$ cat src/rtl/ysyx_22040210_mul_ctrl_if.sv
// EXU request/response and multiplier handshake bundle
// for the MDU multiply sequencer.
interface ysyx_22040210_mul_ctrl_if;
  logic        req_valid;
  logic        req_ready;
  logic [2:0]  op;
  logic [63:0] src1;
  logic [63:0] src2;
  logic        flush;
  logic        resp_valid;
  logic        resp_ready;
  logic [63:0] resp_data;
  logic        err;
  logic        mul_start;
  logic [63:0] mul_a;
  logic [63:0] mul_b;
  logic        mul_ack;
  logic        mul_busy;
  logic        mul_valid;
  logic [63:0] mul_hi;
  logic [63:0] mul_lo;

  modport master (
    output req_valid, op, src1, src2, flush, resp_ready,
    output mul_busy, mul_valid, mul_hi, mul_lo,
    input  req_ready, resp_valid, resp_data, err,
    input  mul_start, mul_a, mul_b, mul_ack
  );

  modport slave (
    input  req_valid, op, src1, src2, flush, resp_ready,
    input  mul_busy, mul_valid, mul_hi, mul_lo,
    output req_ready, resp_valid, resp_data, err,
    output mul_start, mul_a, mul_b, mul_ack
  );
endinterface

$ cat src/rtl/ysyx_22040210_mul_ctrl.sv
// RV64M multiply sequencer: sign handling around an
// unsigned 64x64 multiplier, one op in flight.
module ysyx_22040210_mul_ctrl #(
  parameter int unsigned TIMEOUT = 15
) (
  input logic clk,
  input logic rst,
  ysyx_22040210_mul_ctrl_if.slave bus
);

  typedef enum logic [2:0] {
    IDLE,
    START,
    WAIT,
    DRAIN,
    RESP
  } state_t;

  typedef enum logic [2:0] {
    OP_MUL    = 3'd0,
    OP_MULH   = 3'd1,
    OP_MULHSU = 3'd2,
    OP_MULHU  = 3'd3,
    OP_MULW   = 3'd4
  } op_t;

  localparam logic [7:0] TO = 8'(TIMEOUT);

  state_t      state;
  op_t         op_q;
  op_t         op_d;
  logic        neg_q;
  logic        neg_d;
  logic [7:0]  cnt;
  logic [63:0] a_q;
  logic [63:0] b_q;
  logic [63:0] a_d;
  logic [63:0] b_d;
  logic [63:0] data_q;
  logic        vld_q;
  logic        sa;
  logic        sb;
  logic        neg_a;
  logic        neg_b;
  logic [127:0] prod;
  logic [127:0] sprod;
  logic [63:0]  res;
  logic        in_wait;
  logic        in_drain;
  logic        wd;
  logic        abort;
  logic        req_rdy;

  always_comb begin
    op_d = OP_MUL;
    unique case (1'b1)
      bus.op == 3'b001: op_d = OP_MULH;
      bus.op == 3'b010: op_d = OP_MULHSU;
      bus.op == 3'b011: op_d = OP_MULHU;
      bus.op == 3'b100: op_d = OP_MULW;
      default:          op_d = OP_MUL;
    endcase
  end

  always_comb begin
    sa    = (op_d == OP_MULH) | (op_d == OP_MULHSU);
    sb    = (op_d == OP_MULH);
    neg_a = sa & bus.src1[63];
    neg_b = sb & bus.src2[63];
    neg_d = neg_a ^ neg_b;
    a_d   = neg_a ? -bus.src1 : bus.src1;
    b_d   = neg_b ? -bus.src2 : bus.src2;
    if (op_d == OP_MULW) begin
      a_d = {32'b0, bus.src1[31:0]};
      b_d = {32'b0, bus.src2[31:0]};
    end
  end

  // Re-apply the sign on the full 128-bit product
  always_comb begin
    prod  = {bus.mul_hi, bus.mul_lo};
    sprod = neg_q ? -prod : prod;
    unique case (op_q)
      OP_MULW:   res = {{32{sprod[31]}}, sprod[31:0]};
      OP_MULH,
      OP_MULHSU,
      OP_MULHU:  res = sprod[127:64];
      default:   res = sprod[63:0];
    endcase
  end

  assign in_wait  = (state == WAIT);
  assign in_drain = (state == DRAIN);
  assign wd       = (cnt == TO);
  // A result arriving on the last watchdog cycle still wins
  assign abort    = ((in_wait & ~bus.flush) | in_drain)
                  & ~bus.mul_valid & wd;
  assign req_rdy  = (state == IDLE) & ~bus.flush;

  assign bus.req_ready  = req_rdy;
  assign bus.mul_start  = (state == START) & ~bus.flush
                        & ~bus.mul_busy;
  assign bus.mul_ack    = ((in_wait | in_drain) & bus.mul_valid)
                        | abort;
  assign bus.err        = abort;
  assign bus.mul_a      = a_q;
  assign bus.mul_b      = b_q;
  assign bus.resp_valid = vld_q;
  assign bus.resp_data  = data_q;

  always_ff @(posedge clk or negedge rst) begin
    if (!rst) begin
      state  <= IDLE;
      op_q   <= OP_MUL;
      neg_q  <= 1'b0;
      cnt    <= 8'd0;
      a_q    <= 64'd0;
      b_q    <= 64'd0;
      data_q <= 64'd0;
      vld_q  <= 1'b0;
    end else begin
      unique case (state)
        IDLE: begin
          if (bus.req_valid & req_rdy) begin
            a_q   <= a_d;
            b_q   <= b_d;
            neg_q <= neg_d;
            op_q  <= op_d;
            state <= START;
          end
        end
        START: begin
          if (bus.flush) begin
            state <= IDLE;
          end else if (!bus.mul_busy) begin
            cnt   <= 8'd0;
            state <= WAIT;
          end
        end
        WAIT: begin
          if (bus.mul_valid) begin
            if (bus.flush) begin
              state <= IDLE;
            end else begin
              data_q <= res;
              vld_q  <= 1'b1;
              state  <= RESP;
            end
          end else if (bus.flush) begin
            cnt   <= 8'd0;
            state <= DRAIN;
          end else if (wd) begin
            state <= IDLE;
          end else begin
            cnt <= cnt + 8'd1;
          end
        end
        DRAIN: begin
          if (bus.mul_valid | wd) begin
            state <= IDLE;
          end else begin
            cnt <= cnt + 8'd1;
          end
        end
        RESP: begin
          if (bus.flush | bus.resp_ready) begin
            vld_q <= 1'b0;
            state <= IDLE;
          end
        end
        default: state <= IDLE;
      endcase
    end
  end

endmodule

$ cat src/flat_wrapper.sv
// flat-port wrapper written by rule: the top's interface ports become plain ports
module ysyx_22040210_mul_ctrl_flat 
#(
  parameter int unsigned TIMEOUT = 15
)
  (clk, rst, bus_req_valid, bus_op, bus_src1, bus_src2, bus_flush, bus_resp_ready, bus_mul_busy, bus_mul_valid, bus_mul_hi, bus_mul_lo, bus_req_ready, bus_resp_valid, bus_resp_data, bus_err, bus_mul_start, bus_mul_a, bus_mul_b, bus_mul_ack);
  ysyx_22040210_mul_ctrl_if bus_i ();
  input logic clk;
  input logic rst;
  input wire logic [$bits(bus_i.req_valid)-1:0] bus_req_valid;
  input wire logic [$bits(bus_i.op)-1:0] bus_op;
  input wire logic [$bits(bus_i.src1)-1:0] bus_src1;
  input wire logic [$bits(bus_i.src2)-1:0] bus_src2;
  input wire logic [$bits(bus_i.flush)-1:0] bus_flush;
  input wire logic [$bits(bus_i.resp_ready)-1:0] bus_resp_ready;
  input wire logic [$bits(bus_i.mul_busy)-1:0] bus_mul_busy;
  input wire logic [$bits(bus_i.mul_valid)-1:0] bus_mul_valid;
  input wire logic [$bits(bus_i.mul_hi)-1:0] bus_mul_hi;
  input wire logic [$bits(bus_i.mul_lo)-1:0] bus_mul_lo;
  output wire logic [$bits(bus_i.req_ready)-1:0] bus_req_ready;
  output wire logic [$bits(bus_i.resp_valid)-1:0] bus_resp_valid;
  output wire logic [$bits(bus_i.resp_data)-1:0] bus_resp_data;
  output wire logic [$bits(bus_i.err)-1:0] bus_err;
  output wire logic [$bits(bus_i.mul_start)-1:0] bus_mul_start;
  output wire logic [$bits(bus_i.mul_a)-1:0] bus_mul_a;
  output wire logic [$bits(bus_i.mul_b)-1:0] bus_mul_b;
  output wire logic [$bits(bus_i.mul_ack)-1:0] bus_mul_ack;
  assign bus_i.req_valid = bus_req_valid;
  assign bus_i.op = bus_op;
  assign bus_i.src1 = bus_src1;
  assign bus_i.src2 = bus_src2;
  assign bus_i.flush = bus_flush;
  assign bus_i.resp_ready = bus_resp_ready;
  assign bus_i.mul_busy = bus_mul_busy;
  assign bus_i.mul_valid = bus_mul_valid;
  assign bus_i.mul_hi = bus_mul_hi;
  assign bus_i.mul_lo = bus_mul_lo;
  assign bus_req_ready = bus_i.req_ready;
  assign bus_resp_valid = bus_i.resp_valid;
  assign bus_resp_data = bus_i.resp_data;
  assign bus_err = bus_i.err;
  assign bus_mul_start = bus_i.mul_start;
  assign bus_mul_a = bus_i.mul_a;
  assign bus_mul_b = bus_i.mul_b;
  assign bus_mul_ack = bus_i.mul_ack;
  ysyx_22040210_mul_ctrl #(.TIMEOUT(TIMEOUT)) u_core (.clk(clk), .rst(rst), .bus(bus_i));
endmodule
$ cat config.mk
export PLATFORM = asap7
export DESIGN_NAME = ysyx_22040210_mul_ctrl_flat
export DESIGN_NICKNAME = d
export VERILOG_FILES = /design/src/rtl/ysyx_22040210_mul_ctrl_if.sv /design/src/rtl/ysyx_22040210_mul_ctrl.sv /design/src/flat_wrapper.sv
export SDC_FILE = /design/constraint.sdc
export NUM_CORES = 1
export LEC_CHECK = 0
export ABC_AREA = 1
export BUFFER_PORTS_ARGS = -buffer_cell BUFx2_ASAP7_75t_R
export CORE_ASPECT_RATIO = 0.8
export CORE_UTILIZATION = 58
export CORNER = BC
export DETAILED_ROUTE_END_ITERATION = 8
export PLACE_DENSITY = 0.9
export RECOVER_POWER = 100
export SYNTH_ARGS = -nofsm -noshare
export SYNTH_HDL_FRONTEND = slang
export SYNTH_SLANG_ARGS = --single-unit
$ cat constraint.sdc
# times in ps, capacitances in fF
create_clock -name clk -period 233 [get_ports clk]
set_input_delay 0 -clock clk [delete_from_list [all_inputs] [get_ports clk]]
set_output_delay 0 -clock clk [all_outputs]
set_load 2 [all_outputs]
==> results of run 1 <==
==> path summary, 6_finish.rpt <==
kind	cells after the start	to	slack, ps	start
max reg2reg	9	u_core.bus.resp_data[11]$_DFFE_PN0P_	-11	u_core.neg_q$_DFFE_PN0P_
min	7	u_core.bus.resp_data[50]$_DFFE_PN0P_	-2	bus_mul_hi[50]
min reg2reg	1	u_core.bus.resp_data[15]$_DFFE_PN0P_	40	u_core.bus.resp_data[15]$_DFFE_PN0P_
max	9	u_core.bus.resp_data[11]$_DFFE_PN0P_	-11	u_core.neg_q$_DFFE_PN0P_
max in group asynchronous	7	u_core.bus.mul_b[29]$_DFFE_PN0P_	122	rst
min in group asynchronous	6	u_core.bus.mul_b[11]$_DFFE_PN0P_	26	rst
==> registers in the layout, indices dropped and copies added, names as in the netlist <==
| signal | cells |
|---|---|
| u_core.bus.mul_b | 64 |
| u_core.cnt | 8 |
| u_core.state | 3 |
| u_core.bus.resp_valid | 1 |
| u_core.neg_q | 1 |
| u_core.bus.mul_a | 64 |
| u_core.op_q | 3 |
| u_core.bus.resp_data | 64 |
==> cell type report <==
cell class                      instances  area, µm²  share of cell area
Tie cell                              208       9.10              0.0206
Timing Repair Buffer                 1511        113               0.255
Inverter                              411       18.1              0.0408
Clock inverter                          8       1.60             0.00362
Sequential cell                       208       78.8               0.178
Clock buffer                           16       4.30             0.00972
Tap cell                              193       5.63              0.0127
Multi-Input combinational cell       2087        212               0.479
==> where the power goes <==
part / switching, mW / total, mW / internal [mW]
Sequential: 0.490 / 2.77 / 2.28
Clock: 0.610 / 1.16 / 0.552
Combinational: 4.39 / 7.80 / 3.40
Total: 5.49 / 11.7 / 6.23
==> cells in the final DEF (no fill, tap or decap), types with 4 or more instances in the layout <==
| master | count |
|---|---|
| NOR2x1 | 566 |
| NOR2x2 | 6 |
| BUFx16f | 11 |
| AO22x1 | 7 |
| XOR2x2 | 79 |
| BUFx4f | 4 |
| BUFx3 | 57 |
| NAND3x1 | 37 |
| NAND2x2 | 7 |
| XNOR2x2 | 41 |
| OAI21x1 | 179 |
| INVx2 | 4 |
| BUFx8 | 4 |
| INVx1 | 406 |
| DFFASRHQNx1 | 208 |
| NOR3x1 | 20 |
| AOI211x1 | 4 |
| NAND2x1 | 380 |
| BUFx6f | 21 |
| OAI22x1 | 27 |
| AND2x2 | 122 |
| TIEHIx1 | 208 |
| AOI21x1 | 196 |
| AND4x1 | 18 |
| OA21x2 | 74 |
| AO21x1 | 172 |
| OR2x2 | 13 |
| OR4x1 | 37 |
| BUFx2 | 1427 |
| AND3x1 | 87 |
==> through the flow <==
step,area (µm²),power [mW],setup WS (ps)
floorplan,325,7.11,10.4
global placement,365,8.76,18.5
detailed placement,365,8.81,13.8
CTS,425,10.7,1.92
global route,443,11.8,-11.3
finish,443,11.7,-11.5
==> metal layers <==
metal,global-route usage,share of wire
M2,0.449,0.20
M3,0.480,0.45
M4,0.112,0.21
M5,0.128,0.13
M6,0.00566,0.0095
M7,0.00121,0.0063
==> critical path: stages (launching register included) <==
cell         delay (ps)
DFFASRHQNx1          56
BUFx12               28
AOI21x1              24
NOR2x1               17
INVx1                20
AOI21x1              15
OAI21x1              11
BUFx2                17
AOI21x1               8
BUFx2                15
==> kinds of logic (layout without fill, tap and decap cells) <==
logic type	count (synthesis)	in the layout	share of synthesized area
simple gates	1298	1298	0.378
compound gates	667	667	0.231
buf+inv	499	1946	0.0790
flops	208	208	0.250
xor+xnor	122	122	0.0620
other cells	1	208	0.000139
==> what timing repair did <==
action | 4_1_cts | 5_1_grt
hold buffers | 736 | 225
gates resized for setup | 0 | 16
setup buffers | 0 | 15
hold endpoints to repair | 284 | 102
setup endpoints to repair | 0 | 60
==> flow_summary.yaml, run 1 <==
run_status:
  status: "finished with violations"
  failed_checks: "negative hold slack, negative setup slack"
clock_network:
  clock-sinks: 208
  cts_tree: "done"
  clock_latency_ps: 69
  root_buffer: "BUFx8"
  cts_buffers: 14
  htreeDepth: 1
  clk_pin_slew_ps: 17
  clockBufferDepth: 3
cells_and_area:
  fin_util: 0.818
  layout.nets: 4707
  area_growth_pct: 40.2
  instances_no_fill: 4642
  n_antenna_cell: 0
  fillers: 1503
  drive_gt1_frac: 0.425
floorplanning:
  die_y_um: 22.9
  num_rows: 77
  num_io_pins: 463
  start_util: 0.584
  core_region_area_um2: 541
  die_w_um: 28.1
  die-area_um2: 642
yosys:
  yosysUniqueCellTypes: 37
  synth_warnings: 1
  ys_seq_area_frac: 0.250
  yosys.cell_count.top_type: "NOR2x1"
  synth_ff_type: "DFFASRHQNx1"
  ys_top_cells_by_count: "NOR2x1, INVx1, NAND2x1, DFFASRHQNx1, AOI21x1"
  synth_top_cell_area_share: 0.250
  async_flop_share: 1.00
  netlist_instances: 2795
  synth_top_area_cell: "DFFASRHQNx1"
  ys_top_cells_by_area: "DFFASRHQNx1, NOR2x1, NAND2x1, AOI21x1, OAI21x1"
  ys_ff_latch: 208
  syn-cell-area_um2: 316
  synth_area_per_cell_um2: 0.113
drt:
  drt_first_pass_iters: 7
  detailedRoute.firstIterationViolations: 1332
  drt-m2-wl_um: 3090
  wire_per_inst_um: 3.35
  drc: 0
  vias_per_cell: 8.37
  drtAntennaViolNets: 0
  wl_m3_um: 6980
  route.m4.wl_um: 3270
  vias: 38900
  routed_wl_um: 15500
power:
  power_density_nw_per_um2: 26500
  leakage_nw: 248
  ir_drop_mv: 13.8
timing:
  hold_slack_ps: -1.89
  finalHoldViolCount: 4
  fin_worst_skew_ps: 6.54
  setup_viol: 44
  layout_worst_path_cycle_share: 1.05
  tns_ps: -180
  max_freq_mhz: 4090
  worst_slew_pin_slew_ps: 209
  min_period_ps: 244
  maxSlewViolCount: 0
  fin_ws_ps: -11.5
  maxSlewHeadroom: 0.348
critical_path:
  startpoint_type: "flip-flop"
  critPathCaptureType: "flip-flop"
  worst_ep_required_time_ps: 285
  crit_type: "flip-flop to flip-flop"
  cp.arrival_ps: 297
  path_max_fanout: 21
global_routing:
  grt_pass1_wl_um: 18900
  grt_usage: 0.238
  grt_pass1_vias: 32100
  grt-ovfl-total: 0
  grt_max_degree: 55
placed_design:
  portBuffers: 462
  dp_hpwl_um: 7990
  dp.cells: 3641
  place_congestion: 0.674
job:
  max_cap_viol_count: 0
hold_path:
  hold_path_class: "input port to flip-flop"
Power figures use the tool's default switching activity.
==> inputs of run 2 (changes only) <==
ABC_AREA = unset   (was 1)
CORE_UTILIZATION = 56   (was 58)
PLACE_DENSITY = 0.89   (was 0.9)
==> run 2 against run 1 <==
The run ends with negative setup slack unresolved. Critical path depth did not move. Clock power fell by 6%. Flip-flop and latch count did not move. Routed wire length fell by 23%. Worst setup slack improved by 8.8 ps. Global-route usage rose by 0.93 points. Synthesized cell count fell by 30%. Highest routed layer unchanged.
==> flow_summary.yaml, run 2 <==
power:
  leakage_nw: 224
  finalPower_mw: 7.15
  ir_drop_mv: 7.42
  power_density_nw_per_um2: 19300
clock_network:
  clock-sinks: 208
  htreeDepth: 1
  clockBufferDepth: 3
  root_buffer: "BUFx8"
  clk_pin_slew_ps: 16
  cts_buffers: 13
  clock_latency_ps: 63
  cts_tree: "done"
yosys:
  synth-compound-area-share: 0.239
  synth_comb_area_leader: "compound AO/OA/AOI/OAI gates"
  yosysUniqueCellTypes: 38
  synth_warnings: 1
  ys_top_cells_by_count: "INVx1, DFFASRHQNx1, AO21x1, OA21x2, OR4x1"
  synth_ff_type: "DFFASRHQNx1"
  async_flop_share: 1.00
  syn-cell-area_um2: 251
  yosys.cell_count.top_type: "INVx1"
  synth-simple-area-share: 0.233
  synth_top_cell_area_share: 0.314
  synth_top_area_cell: "DFFASRHQNx1"
  netlist_instances: 1943
  synth-xor-area-share: 0.142
  ys_ff_latch: 208
  synth_fa_ha_area_frac: 0
  ys_top_cells_by_area: "DFFASRHQNx1, XOR2x2, XNOR2x2, OA21x2, AO21x1"
  synth_area_per_cell_um2: 0.129
  ys_seq_area_frac: 0.314
drt:
  drt_first_pass_iters: 7
  routed_wl_um: 12000
  vias: 31600
  vias_per_cell: 8.75
  drt-m2-wl_um: 2500
  drc: 0
  drtAntennaViolNets: 0
  route.m4.wl_um: 2580
  wire_per_inst_um: 3.32
  detailedRoute.firstIterationViolations: 988
  wl_m3_um: 5460
cells_and_area:
  fillers: 1332
  n_antenna_cell: 0
  final_common_cell: "BUFx2"
  final_cell_mix: "BUFx2, BUFx3, INVx1"
  area_growth_pct: 47.6
  fin_area_um2: 371
  instances_no_fill: 3614
  layout.nets: 3737
  drive_gt1_frac: 0.560
timing:
  fin_worst_skew_ps: 4.97
  rsz0062_at_grt: "true"
  setup_viol: 5
  maxSlewViolCount: 0
  min_period_ps: 236
  finalHoldViolCount: 0
  maxSlewHeadroom: 0.385
  max_freq_mhz: 4240
  layout_worst_path_cycle_share: 1.01
  worst_slew_pin_slew_ps: 197
  fin_ws_ps: -2.65
placed_design:
  dp_hpwl_um: 6720
  portBuffers: 462
  dpl_cell_area_um2: 318
  dp.cells: 2946
  place_congestion: 0.696
critical_path:
  critPathCaptureType: "flip-flop"
  crit_path_top_delay_cell: "DFFASRHQNx1"
  worst_ep_required_time_ps: 291
  slowest_delay_ps: 48
  crit_top_cell: "BUFx3"
  path_max_fanout: 19
  crit_type: "flip-flop to flip-flop"
  cp_cell_sequence: "BUFx3 -> BUFx3 -> OR4x2 -> AO21x1 -> OR3x1 -> BUFx6f -> AO221x1 -> BUFx3 -> OA21x2"
  startpoint_type: "flip-flop"
  cp.arrival_ps: 294
floorplanning:
  die-area_um2: 538
  core_region_area_um2: 441
  die_w_um: 25.7
  die_y_um: 20.9
  start_util: 0.570
  num_rows: 69
  num_io_pins: 463
job:
  max_cap_viol_count: 0
global_routing:
  grt_max_degree: 52
  grt-ovfl-total: 0
  grt_usage: 0.248
  grt_pass1_wl_um: 16400
  grt_pass1_vias: 27900
run_status:
  status: "finished with violations"
  failed_checks: "negative setup slack"
hold_path:
  hold_path_class: "input port to flip-flop"
[run 2: cell types whose count changed after synthesis, sizes merged, moves of 40 or more]
cell   previous run  this run
NOR2            572        60
OA21             74       165
AND3             90        35
OR3               1       148
AND2            122        34
XNOR2            41       106
AO22              7        65
OAI21           179        32
OR2              13        53
OR5               1        47
NAND2           387        55
INV             411       254
AOI21           196        40
OR4              37       149
[run 2: timing repair]
action	CTS	global route
cloned	0	1
setup buffers	0	16
hold buffers	594	38
setup endpoints to repair	1	111
resized for setup	4	18
pin swaps	0	7
hold endpoints to repair	288	35
[run 2: final timing paths]
path	startpoint	endpoint	slack, ps	depth (start not counted)
max	u_core.state[1]$_DFFE_PN0P_	u_core.bus.resp_data[49]$_DFFE_PN0P_	-3	9
min	bus_mul_lo[16]	u_core.bus.resp_data[16]$_DFFE_PN0P_	0.6	5
max reg2reg	u_core.state[1]$_DFFE_PN0P_	u_core.bus.resp_data[49]$_DFFE_PN0P_	-3	9
min reg2reg	u_core.bus.mul_a[47]$_DFFE_PN0P_	u_core.bus.mul_a[47]$_DFFE_PN0P_	40	1
max in group asynchronous	rst	u_core.cnt[6]$_DFFE_PN0P_	146	5
min in group asynchronous	rst	u_core.bus.mul_a[43]$_DFFE_PN0P_	13	5
[run 2: worst max-delay path: cells and delay by family (launching register included)]
family / cells / cell delay (ps)
buf+inv: 4 / 63
compound gates: 3 / 60
simple gates: 2 / 57
flops: 1 / 48
[run 2: cell families after synthesis]
logic type      count (synthesis)
simple gates                  611
compound gates                551
buf+inv                       350
xor+xnor                      222
flops                         208
other cells                     1
[run 2: report_power, final]
part	internal (mW)	switching, mW
sequential	1.87	0.231
combinational	2.04	1.91
clock	0.551	0.543
[run 2: per-layer routing]
metal	global-route usage	part of all wire	vias to the layer above
M5	0.132	0.11	96
M3	0.502	0.46	5280
M2	0.452	0.21	15000
M1	-	-	9716
M4	0.129	0.22	1466
M6	0.00184	0.0080	18
M7	0.0102	0.0043	-
[run 2: metrics by stage]
step                 util  TNS (ps)  hold WS (ps)  setup slack, ps
floorplan               -     -18.7         -16.9            -8.73
global route        0.842     -21.7        -0.949            -6.01
global placement    0.722     -1767          18.7            -33.1
CTS                 0.831         0         -16.0            0.223
finish              0.842     -6.02         0.579            -2.65
detailed placement  0.722     -1954          18.9            -36.0
[run 2: cell type report]
class                           count  area (µm²)  area share
Multi-Input combinational cell   1385         155       0.418
Timing Repair Buffer             1401         108       0.291
Sequential cell                   208        78.8       0.213
Inverter                          254        11.1      0.0300
Tie cell                          208        9.10      0.0245
Clock buffer                       17        4.51      0.0121
Tap cell                          138        4.02      0.0108
Clock inverter                      3       0.277    0.000747
==> inputs of run 3 (changes only) <==
MAX_ROUTING_LAYER = M5   (was unset)
==> run 3 against run 2 <==
Hold slack better by 1.9 ps. Non-clock buffer count fell by 29. The run still ends with negative setup slack unresolved. Cell area decreased by 0.57%. Count of clock-buffer cells in the layout up 3. Routed wire length decreased by 5.7%. First-iteration DRC count increased by 15%. Utilization fell by 0.48 points. Maximum frequency decreased by 0.37%. Flip-flop and latch count unchanged. Worst setup slack got worse by 0.87 ps. Via count is 3.7% lower.
==> flow_summary.yaml, run 3 (synthesized netlist as in run 2, its figures left out) <==
run_status:
  status: "finished with violations"
  failed_checks: "negative setup slack"
drt:
  drc: 0
  vias_per_cell: 8.49
  routed_wl_um: 11300
  drt_first_pass_iters: 6
  drtAntennaViolNets: 0
  vias: 30400
  detailedRoute.firstIterationViolations: 1137
  wire_per_inst_um: 3.15
placed_design:
  dp.cells: 2946
  portBuffers: 462
  dp_hpwl_um: 6690
  place_congestion: 0.810
critical_path:
  crit_family: "simple AND/OR/NAND/NOR gates"
  slowest_delay_ps: 56
  path_buf_inv: 2
  crit_path_top_delay_cell: "DFFASRHQNx1"
  cp.arrival_ps: 282
  worst_ep_required_time_ps: 278
  crit_type: "flip-flop to flip-flop"
  rr_worst_depth: 7
  critPathCaptureType: "flip-flop"
  path_max_fanout: 54
  cp_cell_sequence: "AND2x2 -> AND3x4 -> NAND2x2 -> BUFx24 -> AO21x1 -> BUFx2 -> OAI21x1"
  startpoint_type: "flip-flop"
  cp.depth: 7
timing:
  maxSlewHeadroom: 0.354
  max_freq_mhz: 4230
  layout_worst_path_cycle_share: 1.02
  maxSlewViolCount: 0
  min_period_ps: 237
  fin_worst_skew_ps: 4.53
  rsz0062_at_grt: "true"
  finalHoldViolCount: 0
  fin_ws_ps: -3.53
  setup_viol: 15
  worst_slew_pin_slew_ps: 207
global_routing:
  grt_max_degree: 55
  grt_pass1_vias: 27500
  grt-ovfl-total: 0
  grt_pass1_wl_um: 16000
  grt_usage: 0.313
floorplanning:
  die-area_um2: 538
  num_io_pins: 463
  die_w_um: 25.7
  start_util: 0.570
  core_region_area_um2: 441
  num_rows: 69
  die_y_um: 20.9
cells_and_area:
  instances_no_fill: 3585
  final_cell_mix: "BUFx2, BUFx3, INVx1"
  area_growth_pct: 46.7
  drive_gt1_frac: 0.555
  layout.nets: 3707
  final_common_cell: "BUFx2"
  n_antenna_cell: 0
  fin_util: 0.837
clock_network:
  htreeDepth: 1
  clockBufferDepth: 3
  cts_buffers: 13
  cts_tree: "done"
  clock_latency_ps: 62
  root_buffer: "BUFx8"
  clock-sinks: 208
  clk_pin_slew_ps: 20
power:
  leakage_nw: 222
  power_density_nw_per_um2: 19200
  ir_drop_mv: 7.39
hold_path:
  hold_depth: 7
  hold_path_class: "input port to flip-flop"
job:
  max_cap_viol_count: 0
==> run 3: layer usage <==
metal	share of wire	track usage	vias to the layer above	wire length, µm
M5	0.11	0.126	0	1190
M6	0	-	0	0
M4	0.21	0.114	1284	2330
M1	-	-	9656	-
M3	0.46	0.487	4680	5170
M2	0.23	0.457	14800	2620
M7	0	-	-	0
==> run 3: worst paths after layout <==
kind | to | from | slack, ps
min in group asynchronous | u_core.bus.mul_a[43]$_DFFE_PN0P_ | rst | 24
worst min-delay path | u_core.bus.resp_data[57]$_DFFE_PN0P_ | bus_mul_lo[57] | 3
worst max-delay path | u_core.state[0]$_DFFE_PN0P_ | u_core.state[1]$_DFFE_PN0P_ | -4
worst max register to register | u_core.state[0]$_DFFE_PN0P_ | u_core.state[1]$_DFFE_PN0P_ | -4
worst min register to register | u_core.bus.resp_data[57]$_DFFE_PN0P_ | u_core.bus.resp_data[57]$_DFFE_PN0P_ | 40
max in group asynchronous | u_core.cnt[6]$_DFFE_PN0P_ | rst | 132
==> run 3: through the flow <==
stage          power [mW]  hold slack (ps)  setup TNS, ps  setup WS, ps  area [µm²]
5_1_grt              7.17           -0.303          -13.8         -3.47         369
2_1_floorplan        4.32            -16.9          -18.7         -8.73         261
3_5_place_dp         5.44             19.9          -2029         -37.6         318
4_1_cts              6.80            -11.1          -1.71         -1.71         367
6_report             7.08             2.52          -23.6         -3.53         369
3_3_place_gp         5.40             18.8          -1769         -33.1         318
==> run 3: timing repair <==
item / in CTS / in global routing
hold buffers: 595 / 13
setup endpoints to repair: 1 / 59
setup buffers: 0 / 10
resized for setup: 0 / 13
endpoints found under the hold margin: 252 / 14
gates cloned: 0 / 1
pin swaps: 0 / 10
==> run 3: final cells by class <==
type	count	area, µm²
tie cells	208	9.10
fillers	1366	71.9
clock inverters	1	0.0729
clock buffers	20	4.77
repair buffers	1372	106
multi-input cells	1384	155
inverters	254	11.1
well taps	138	4.02
flip-flops and latches	208	78.8
==> run 3: power by group <==
group,switching [mW],total [mW],internal (mW)
Sequential,0.230,2.10,1.87
Clock,0.511,1.07,0.564
Combinational,1.88,3.90,2.02
Total,2.62,7.08,4.46
==> run 3: worst reg2reg max path: stages (launching register included) <==
cell and delay (ps):
DFFASRHQNx1 56, AND2x2 22, AND3x4 25, NAND2x2 17, BUFx24 25, AO21x1 54, BUFx2 16, OAI21x1 6
